==> src/rtl/arb_pkg.sv <==
// Shared encodings for the round-robin mux16 arbiter: source ids, output-stage
// states and the burst counter width.
package arb_pkg;

    localparam logic SRC_A   = 1'b0;
    localparam logic SRC_B   = 1'b1;
    localparam int   BURST_W = 4;

    typedef enum logic {
        ST_EMPTY = 1'b0,
        ST_FULL  = 1'b1
    } state_e;

endpackage

==> src/rtl/mux16.sv <==
// Shared 16-bit 2-to-1 datapath mux; sel=0 passes a, sel=1 passes b.
module mux16 (
    input  logic [15:0] a,
    input  logic [15:0] b,
    input  logic        sel,
    output logic [15:0] y
);

    assign y = sel ? b : a;

endmodule

==> src/rtl/mux16_rr_arbiter.sv <==
// Two-requester round-robin arbiter with bounded bursts in front of a shared
// mux16, feeding a one-entry registered output stage with valid/ready.
module mux16_rr_arbiter
    import arb_pkg::*;
#(
    parameter int BURST = 1
) (
    input  logic        clk,
    input  logic        rst_n,
    input  logic [15:0] a_data,
    input  logic        a_valid,
    output logic        a_ready,
    input  logic [15:0] b_data,
    input  logic        b_valid,
    output logic        b_ready,
    output logic [15:0] out_data,
    output logic        out_src,
    output logic        out_valid,
    input  logic        out_ready,
    output logic        grant_sel
);

    localparam logic [BURST_W-1:0] BURST_L = BURST_W'(BURST);

    state_e             state_q, state_d;
    logic [15:0]        out_data_q, out_data_d;
    logic               out_src_q, out_src_d;
    logic               last_q, last_d;
    logic [BURST_W-1:0] burst_cnt_q, burst_cnt_d;

    logic        grant_any;
    logic        grant;
    logic        can_load;
    logic        xfer;
    logic [15:0] mux_y;

    // burst_cnt==0 only occurs straight out of reset: no burst is running yet,
    // so a tie goes to the side that is not last (A).
    always_comb begin
        grant_any = a_valid || b_valid;
        grant     = last_q;
        if (a_valid && b_valid) begin
            if (burst_cnt_q != '0 && burst_cnt_q < BURST_L)
                grant = last_q;
            else
                grant = ~last_q;
        end else if (a_valid) begin
            grant = SRC_A;
        end else if (b_valid) begin
            grant = SRC_B;
        end
    end

    assign can_load  = (state_q == ST_EMPTY) || out_ready;
    // Readies are forced low while reset is held, since the stage reads EMPTY then.
    assign a_ready   = rst_n && can_load && grant_any && (grant == SRC_A);
    assign b_ready   = rst_n && can_load && grant_any && (grant == SRC_B);
    assign xfer      = a_ready || b_ready;
    assign grant_sel = grant;

    mux16 u_mux (
        .a   (a_data),
        .b   (b_data),
        .sel (grant_sel),
        .y   (mux_y)
    );

    always_comb begin
        state_d     = state_q;
        out_data_d  = out_data_q;
        out_src_d   = out_src_q;
        last_d      = last_q;
        burst_cnt_d = burst_cnt_q;
        if (xfer) begin
            state_d    = ST_FULL;
            out_data_d = mux_y;
            out_src_d  = grant;
            if (grant == last_q) begin
                burst_cnt_d = (burst_cnt_q >= BURST_L) ? BURST_L : burst_cnt_q + 1'b1;
            end else begin
                last_d      = grant;
                burst_cnt_d = BURST_W'(1);
            end
        end else if (state_q == ST_FULL && out_ready) begin
            state_d = ST_EMPTY;
        end
    end

    always_ff @(posedge clk or negedge rst_n) begin
        if (!rst_n) begin
            state_q     <= ST_EMPTY;
            out_data_q  <= 16'h0000;
            out_src_q   <= SRC_A;
            last_q      <= SRC_B;
            burst_cnt_q <= '0;
        end else begin
            state_q     <= state_d;
            out_data_q  <= out_data_d;
            out_src_q   <= out_src_d;
            last_q      <= last_d;
            burst_cnt_q <= burst_cnt_d;
        end
    end

    assign out_valid = (state_q == ST_FULL);
    assign out_data  = out_data_q;
    assign out_src   = out_src_q;

endmodule

==> config.mk <==
export PLATFORM = ihp-sg13g2
export DESIGN_NAME = mux16_rr_arbiter
export DESIGN_NICKNAME = d
export VERILOG_FILES = /design/src/rtl/arb_pkg.sv /design/src/rtl/mux16.sv /design/src/rtl/mux16_rr_arbiter.sv
export SDC_FILE = /design/constraint.sdc
export NUM_CORES = 1
export LEC_CHECK = 0
export BUFFER_PORTS_ARGS = -buffer_cell sg13g2_buf_4
export CORE_MARGIN = 30
export CORE_UTILIZATION = 35
export DETAILED_ROUTE_END_ITERATION = 12
export MAX_ROUTING_LAYER = Metal4
export PLACE_DENSITY_LB_ADDON = 0.08
export SYNTH_ARGS = -nofsm -noshare
export SYNTH_HDL_FRONTEND = slang
export SYNTH_HIERARCHICAL = 1
export SYNTH_SLANG_ARGS = --single-unit
==> constraint.sdc <==
create_clock -name clk -period 1.7 [get_ports clk]
set_input_delay 0.51 -clock clk [delete_from_list [all_inputs] [get_ports clk]]
set_output_delay 0.51 -clock clk [all_outputs]
set_load 0.02 [all_outputs]
Yosys cells after proc, flatten, opt, wreduce, memory -nomap -nowiden
Cells that the tools add are included.

operators by class
  add/sub/neg operators = 1
  order comparisons = 2
  equal/unequal tests = 1
  mux-type cells = 9
  bitwise gates (word level) = 4
  reduce and logical (&&, ||, !) cells = 13

operators with widths
  operator                                                           number
  2-to-1 mux 16 bit                                                  1
  2-to-1 mux 4 bit                                                   2
  logical AND 1 bit                                                  7
  2-to-1 mux 1 bit                                                   6
  adder 4 x 1 -> 4 bit, second input constant                        1
  greater-or-equal comparator 4 x 1 -> 1 bit, second input constant  1
  < comparator 4 x 1 -> 1 bit, second input constant                 1
  inverter 1 bit                                                     4
  nonzero test 4 bit                                                 1
  logical OR 1 bit                                                   3
  AND reduction 2 bit                                                1
  nonzero test 2 bit                                                 1
  equality test 1 bit                                                1

storage, ports and cells
  register bits = 23
  output and inout bits = 21

Logic depth before layout (Yosys ltp)
Gate-level depths: netlist of the first run.

  depth after elaboration = 8
  gate-level depth with buffers = 6

Modules after synthesis
The synthesis of the first run kept the hierarchy.

by module, submodules not included
  module            times used  cells an instance  area an instance (um2)  sequential area each (um2)
  mux16_rr_arbiter  1           49                 1422.5                  930.8
  mux16             1           18                 391.9                   0.0

Worst setup path after synthesis of the first run
No wires, ideal clock.

  path type = input-to-output
  start point = input a_valid
  end point = output b_ready
  arrival = 1142 ps
  slack = 48 ps
  cell stages on the path = 2
  path buffers = 0
  cell sequence = o21ai_1 > and2_1

between the ends
  longest elaborated chain between the ends = 3

RTL lines
  what                                                   RTL line                                        source
  start: declaration                                     mux16_rr_arbiter.sv:11                          input logic a_valid,
  2-to-1 mux 1 bit, or another cell as far along         mux16_rr_arbiter.sv:47                          end else if (a_valid) begin
  2-to-1 mux 1 bit or logical AND 1 bit (tied branches)  mux16_rr_arbiter.sv:42, mux16_rr_arbiter.sv:57
  logical AND 1 bit *                                    mux16_rr_arbiter.sv:57                          assign b_ready = rst_n && can_load && grant_any && (grant == SRC_B);
  end: declaration                                       mux16_rr_arbiter.sv:15                          output logic b_ready,

Mark *: on every way between the ends. The rest lies on a longest branch, timed or not.

Final worst setup path of the first run
  start point = input a_valid
  end point = output a_ready

between the ends
  longest elaborated chain between the ends = 4

RTL lines
  what                                                   RTL line                                        source
  2-to-1 mux 1 bit or logical AND 1 bit (tied branches)  mux16_rr_arbiter.sv:47, mux16_rr_arbiter.sv:42
  2-to-1 mux 1 bit                                       mux16_rr_arbiter.sv:42                          if (a_valid && b_valid) begin
  inverter 1 bit                                         mux16_rr_arbiter.sv:56                          assign a_ready = rst_n && can_load && grant_any && (grant == SRC_A);
  logical AND 1 bit *                                    mux16_rr_arbiter.sv:56
  end: declaration                                       mux16_rr_arbiter.sv:12                          output logic a_ready,

Marked as above.

==> impl_metrics.py, run 1 <==
metrics = {
    "global_route": {
        "grt-ovfl-total": 0,
        "grt_usage": 0.0491,
        "antenna_found_initial": 0,
        "first_global_vias": 814,
        "grt_max_degree": 9,
        "grt_pass1_wl_um": 6290,
    },
    "setup_path": {
        "max_stage_delay_ns": 0.17,
        "required_ns": 1.19,
        "start_kind": "primary input",
        "cp.arrival_ns": 1.04,
        "critPathMostFrequentCell": "buf_4",
        "cp_slowest_cell": "or2_2",
        "worst-path-max-fanout": 4,
        "critPathKind": "primary input to primary output",
        "end_kind": "primary output",
        "path_cells": "buf_4 > o21ai_1 > or2_2 > nor2_1 > buf_4",
    },
    "timing": {
        "finalSetupViolations": 0,
        "finalHoldViolCount": 0,
        "period_share": 0.912,
        "fin_worst_skew_ns": 0.00257,
        "hold_slack_ns": 0.320,
        "final.setup.worst_slack_ns": 0.149,
        "fin_setup_tns_ns": 0,
        "slew-limit-headroom": 0.905,
        "drv_fanout": 0,
        "slew_violations": 0,
        "tightestPinTransition_ns": 0.237,
        "fmax_mhz": 645,
        "rsz0062_at_grt": "no",
        "fin_crit_ns": 1.55,
    },
    "placed_design": {
        "gp_congestion": 0.678,
        "dp_hpwl_um": 3850,
        "numPortBuffers": 57,
        "dp_slack_ns": 0.0352,
    },
    "floorplan": {
        "die_h_um": 132,
        "die_area_um2": 17400,
        "die_x_um": 132,
        "n_tap_cell": 0,
        "rows": 18,
        "start_util": 0.373,
        "core_um2": 4870,
        "io_pins": 58,
    },
    "route": {
        "firstDrtPassIters": 2,
        "wirelength_um": 4350,
        "drtIter0Drc": 16,
        "wl_metal3_um": 1940,
        "drc": 0,
        "wl_metal4_um": 0,
        "ant_nets": 0,
        "vias": 665,
        "viasPerCell": 4.96,
        "wl_metal2_um": 2400,
        "avgRoutedWirePerCell_um": 32.4,
    },
    "clocking": {
        "cts_setup_buffers": 0,
        "clockRootBuffer": "buf_4",
        "postCtsHoldBufs": 0,
        "clockBufferDepth": 2,
        "clkTransAtPathRegs_ns": 0.04,
        "numCtsBuffers": 5,
        "h-tree-depth": 2,
        "clk_latency_ns": 0.18,
        "numClockSinks": 19,
        "ctsResizeCount": 0,
        "tritoncts": "done",
    },
    "synthesis": {
        "synth-seq-area-share": 0.513,
        "netlist_top_cells_count": "dfrbpq_1 (19), mux2_1 (19), mux2_2 (14)",
        "syn_avg_cell_area_um2": 27.1,
        "ys_warn_count": 4,
        "synthDistinctLibCells": 13,
        "synthCells": 67,
        "mappedNetlistArea_um2": 1810,
        "synth_top_area_share": 0.513,
        "ys_ff_latch": 19,
        "synth_area_leaders": "dfrbpq_1 (51%), mux2_1 (19%), mux2_2 (15%)",
        "synth.largest_area_cell": "dfrbpq_1",
        "syn_nets": 104,
        "synth_ff_type": "dfrbpq_1",
    },
    "power": {
        "peakVddDrop_uv": 5170,
        "powerDensity_nw_per_um2": 563,
        "p_total_mw": 1.47,
        "p_leak_nw": 165,
    },
    "finish": {
        "multi_input_area_um2": 724,
        "areaGrowthSynthToFinish_pct": 44.3,
        "nNetsFinal": 172,
        "ff_latch_area_um2": 931,
        "drive_gt1_frac": 0.582,
        "fill_cells": 266,
        "n_antenna_cell": 0,
    },
    "flow_run": {
        "maxCapViolations": 0,
    },
    "worst_hold_path": {
        "hp-class": "register to register",
    },
    "run_status": {
        "status": "finished clean",
    },
}
==> power by group <==
group	internal [mW]	total [mW]	switching (mW)
Combinational	0.291	0.471	0.180
Sequential	0.756	0.798	0.0420
Clock	0.110	0.203	0.0937
==> layer usage <==
layer   vias up  global-route usage  part of all wire
Metal1      390                   -                 -
Metal2      275              0.0855              0.55
Metal3        0              0.0589              0.45
Metal4        0                   0                 0
Metal5        -                   -                 0
==> flip-flops by register name, indices dropped and copies added, names as in the netlist <==
signal and flops:
out_src 1, last_q 1, out_valid 1, out_data 16
==> stage by stage <==
stage / util / instance area, µm² / std cells
global placement: 0.522 / 2540 / 128
floorplan: - / 1810 / 67
detailed placement: 0.522 / 2540 / 128
finish: 0.538 / 2620 / 134
global route: 0.538 / 2620 / 134
CTS: 0.538 / 2620 / 134
==> cell type report <==
type                       instances  area share
clock buffer                       5      0.0277
timing repair buffer              65       0.338
multi-input combinational         44       0.277
clock inverter                     1     0.00208
sequential                        19       0.356
==> kinds of logic (layout without fill, tap and decap cells) <==
group | after synthesis | after routing | share of synthesized area
multiplexers | 33 | 33 | 0.344
flip-flops | 19 | 19 | 0.513
AND/OR/NAND/NOR | 7 | 7 | 0.0350
AO/OA/AOI/OAI | 4 | 4 | 0.0200
buffers and inverters | 4 | 71 | 0.0880
==> worst paths after layout <==
| check | from | endpoint | slack, ns | cells after the start |
|---|---|---|---|---|
| max in group asynchronous | rst_n | out_data[4] | 0.68 | 3 |
| worst max register to register | last_q | out_data[10] | 0.42 | 5 |
| worst max-delay path | a_valid | a_ready | 0.15 | 5 |
| worst min-delay path | last_q | last_q | 0.32 | 2 |
| worst min register to register | last_q | last_q | 0.32 | 2 |
| min in group asynchronous | rst_n | out_data[7] | 0.73 | 2 |
==> cells in the final DEF (no fill, tap or decap) <==
cell type  count
o21ai_1        4
nor2_2         1
nand2b_1       1
mux2_1        19
or2_2          1
nand2_1        1
nor2_1         1
nor2b_1        1
buf_1          8
and2_1         1
inv_1          1
mux2_2        14
dfrbpq_1      19
buf_4         62
==> worst max-delay path: cells and delay by family <==
kind,cells,cell delay [ns]
AND/OR/NAND/NOR,2,0.23
buffers and inverters,2,0.18
AO/OA/AOI/OAI,1,0.12
No activity file was read; power rests on OpenSTA's default activity.
==> run 2: changes to the inputs <==
BUFFER_PORTS_ARGS = -buffer_cell sg13g2_buf_2   (was -buffer_cell sg13g2_buf_4)
==> run 2 against run 1 <==
Effect of this change:
- critical path depth stayed put
- combinational power is 15% lower
- cell area is 12% lower
- global-route usage is 0.17 points higher
- flip-flop and latch count stayed put
- clock power is 2% higher
- total power is 4.7% lower
==> impl_metrics.py, run 2 (synthesis gave the netlist of run 1 again) <==
metrics = {
    "run_status": {
        "status": "finished clean",
    },
    "timing": {
        "final.setup.worst_slack_ns": 0.111,
        "period_share": 0.935,
        "slew-limit-headroom": 0.907,
        "tightestPinTransition_ns": 0.234,
        "rsz0062_at_grt": "no",
        "fin_crit_ns": 1.59,
        "slew_violations": 0,
        "hold_slack_ns": 0.314,
        "fin_worst_skew_ns": 0.00187,
        "fin_setup_tns_ns": 0,
        "finalHoldViolCount": 0,
        "fmax_mhz": 629,
        "finalSetupViolations": 0,
        "drv_fanout": 0,
    },
    "setup_path": {
        "critPathKind": "primary input to primary output",
        "worst-path-max-fanout": 5,
        "cp_slowest_cell": "o21ai_1",
        "required_ns": 1.19,
        "path_buf_inv": 2,
        "end_kind": "primary output",
        "critPathMostFrequentCell": "buf_2",
        "max_stage_delay_ns": 0.19,
        "path_cells": "buf_2 > o21ai_1 > nor2_2 > and2_1 > buf_2",
        "path_delay_family": "simple AND/OR/NAND/NOR gates",
        "start_kind": "primary input",
        "cp.arrival_ns": 1.08,
    },
    "placed_design": {
        "dp_hpwl_um": 3930,
        "gp_congestion": 0.680,
        "placedCellCount": 128,
        "placed_cell_area_um2": 2230,
        "numPortBuffers": 57,
        "dp_slack_ns": 0.0614,
    },
    "route": {
        "top_layer": "Metal4",
        "drc": 0,
        "wl_metal3_um": 1960,
        "drtIter0Drc": 25,
        "avgRoutedWirePerCell_um": 33.5,
        "wirelength_um": 4490,
        "ant_nets": 0,
        "viasPerCell": 5.27,
        "vias": 706,
        "wl_metal4_um": 11,
        "wl_metal2_um": 2510,
        "firstDrtPassIters": 4,
    },
    "finish": {
        "final_common_cell": "buf_2",
        "final_area_um2": 2310,
        "post-route-util": 0.474,
        "finalNonFillerCells": 134,
        "largest_register_ffs": 16,
        "n_antenna_cell": 0,
        "mostFrequentLayoutCells": "buf_2 (57), mux2_1 (19), dfrbpq_1 (19)",
        "drive_gt1_frac": 0.582,
        "areaGrowthSynthToFinish_pct": 27.2,
        "nNetsFinal": 172,
    },
    "floorplan": {
        "die_area_um2": 17400,
        "rows": 18,
        "die_h_um": 132,
        "die_x_um": 132,
        "n_tap_cell": 0,
        "start_util": 0.373,
        "core_um2": 4870,
        "io_pins": 58,
    },
    "clocking": {
        "ctsResizeCount": 0,
        "numClockSinks": 19,
        "numCtsBuffers": 5,
        "clkTransAtPathRegs_ns": 0.04,
        "h-tree-depth": 2,
        "clockBufferDepth": 2,
        "cts_setup_buffers": 0,
        "clockRootBuffer": "buf_4",
        "clk_latency_ns": 0.19,
        "postCtsHoldBufs": 0,
        "tritoncts": "done",
    },
    "power": {
        "peakVddDrop_uv": 3480,
        "powerDensity_nw_per_um2": 608,
        "p_total_mw": 1.40,
        "p_leak_nw": 174,
    },
    "flow_run": {
        "maxCapViolations": 0,
    },
    "global_route": {
        "grt_max_degree": 9,
        "grt-ovfl-total": 0,
        "grt_usage": 0.0507,
        "first_global_vias": 847,
        "grt_pass1_wl_um": 6510,
        "antenna_found_initial": 0,
    },
    "worst_hold_path": {
        "hp-class": "register to register",
    },
}
run 2: final timing paths:
check / start / to / slack [ns] / cells past startpoint
worst max-delay path: a_valid / b_ready / 0.11 / 5
worst min-delay path: last_q / last_q / 0.31 / 2
worst max register to register: last_q / out_data[10] / 0.47 / 5
worst min register to register: last_q / last_q / 0.31 / 2
max in group asynchronous: rst_n / out_data[8] / 0.72 / 3
min in group asynchronous: rst_n / out_data[7] / 0.68 / 2
run 2: cell type report:
class,instances,area [µm²]
Clock buffer,5,72.6
Clock inverter,1,5.44
Fill cell,299,2560
Multi-Input combinational cell,44,724
Sequential cell,19,931
Timing Repair Buffer,65,575
run 2: worst register-to-register path: cells and delay by family (launching register included):
kind,cells,stage delay (ns)
multiplexers,2,0.34
buffers and inverters,2,0.38
AO/OA/AOI/OAI,1,0.19
flip-flops,1,0.20
run 2: layer usage:
metal | global-route usage | vias up
Metal3 | 0.0581 | 6
Metal4 | 0 | 0
Metal2 | 0.0920 | 309
Metal5 | - | -
Metal1 | - | 391
run 2: power breakdown:
part | switching [mW] | internal (mW) | total (mW)
sequential | 0.0390 | 0.756 | 0.795
clock | 0.0971 | 0.110 | 0.207
combinational | 0.182 | 0.221 | 0.402
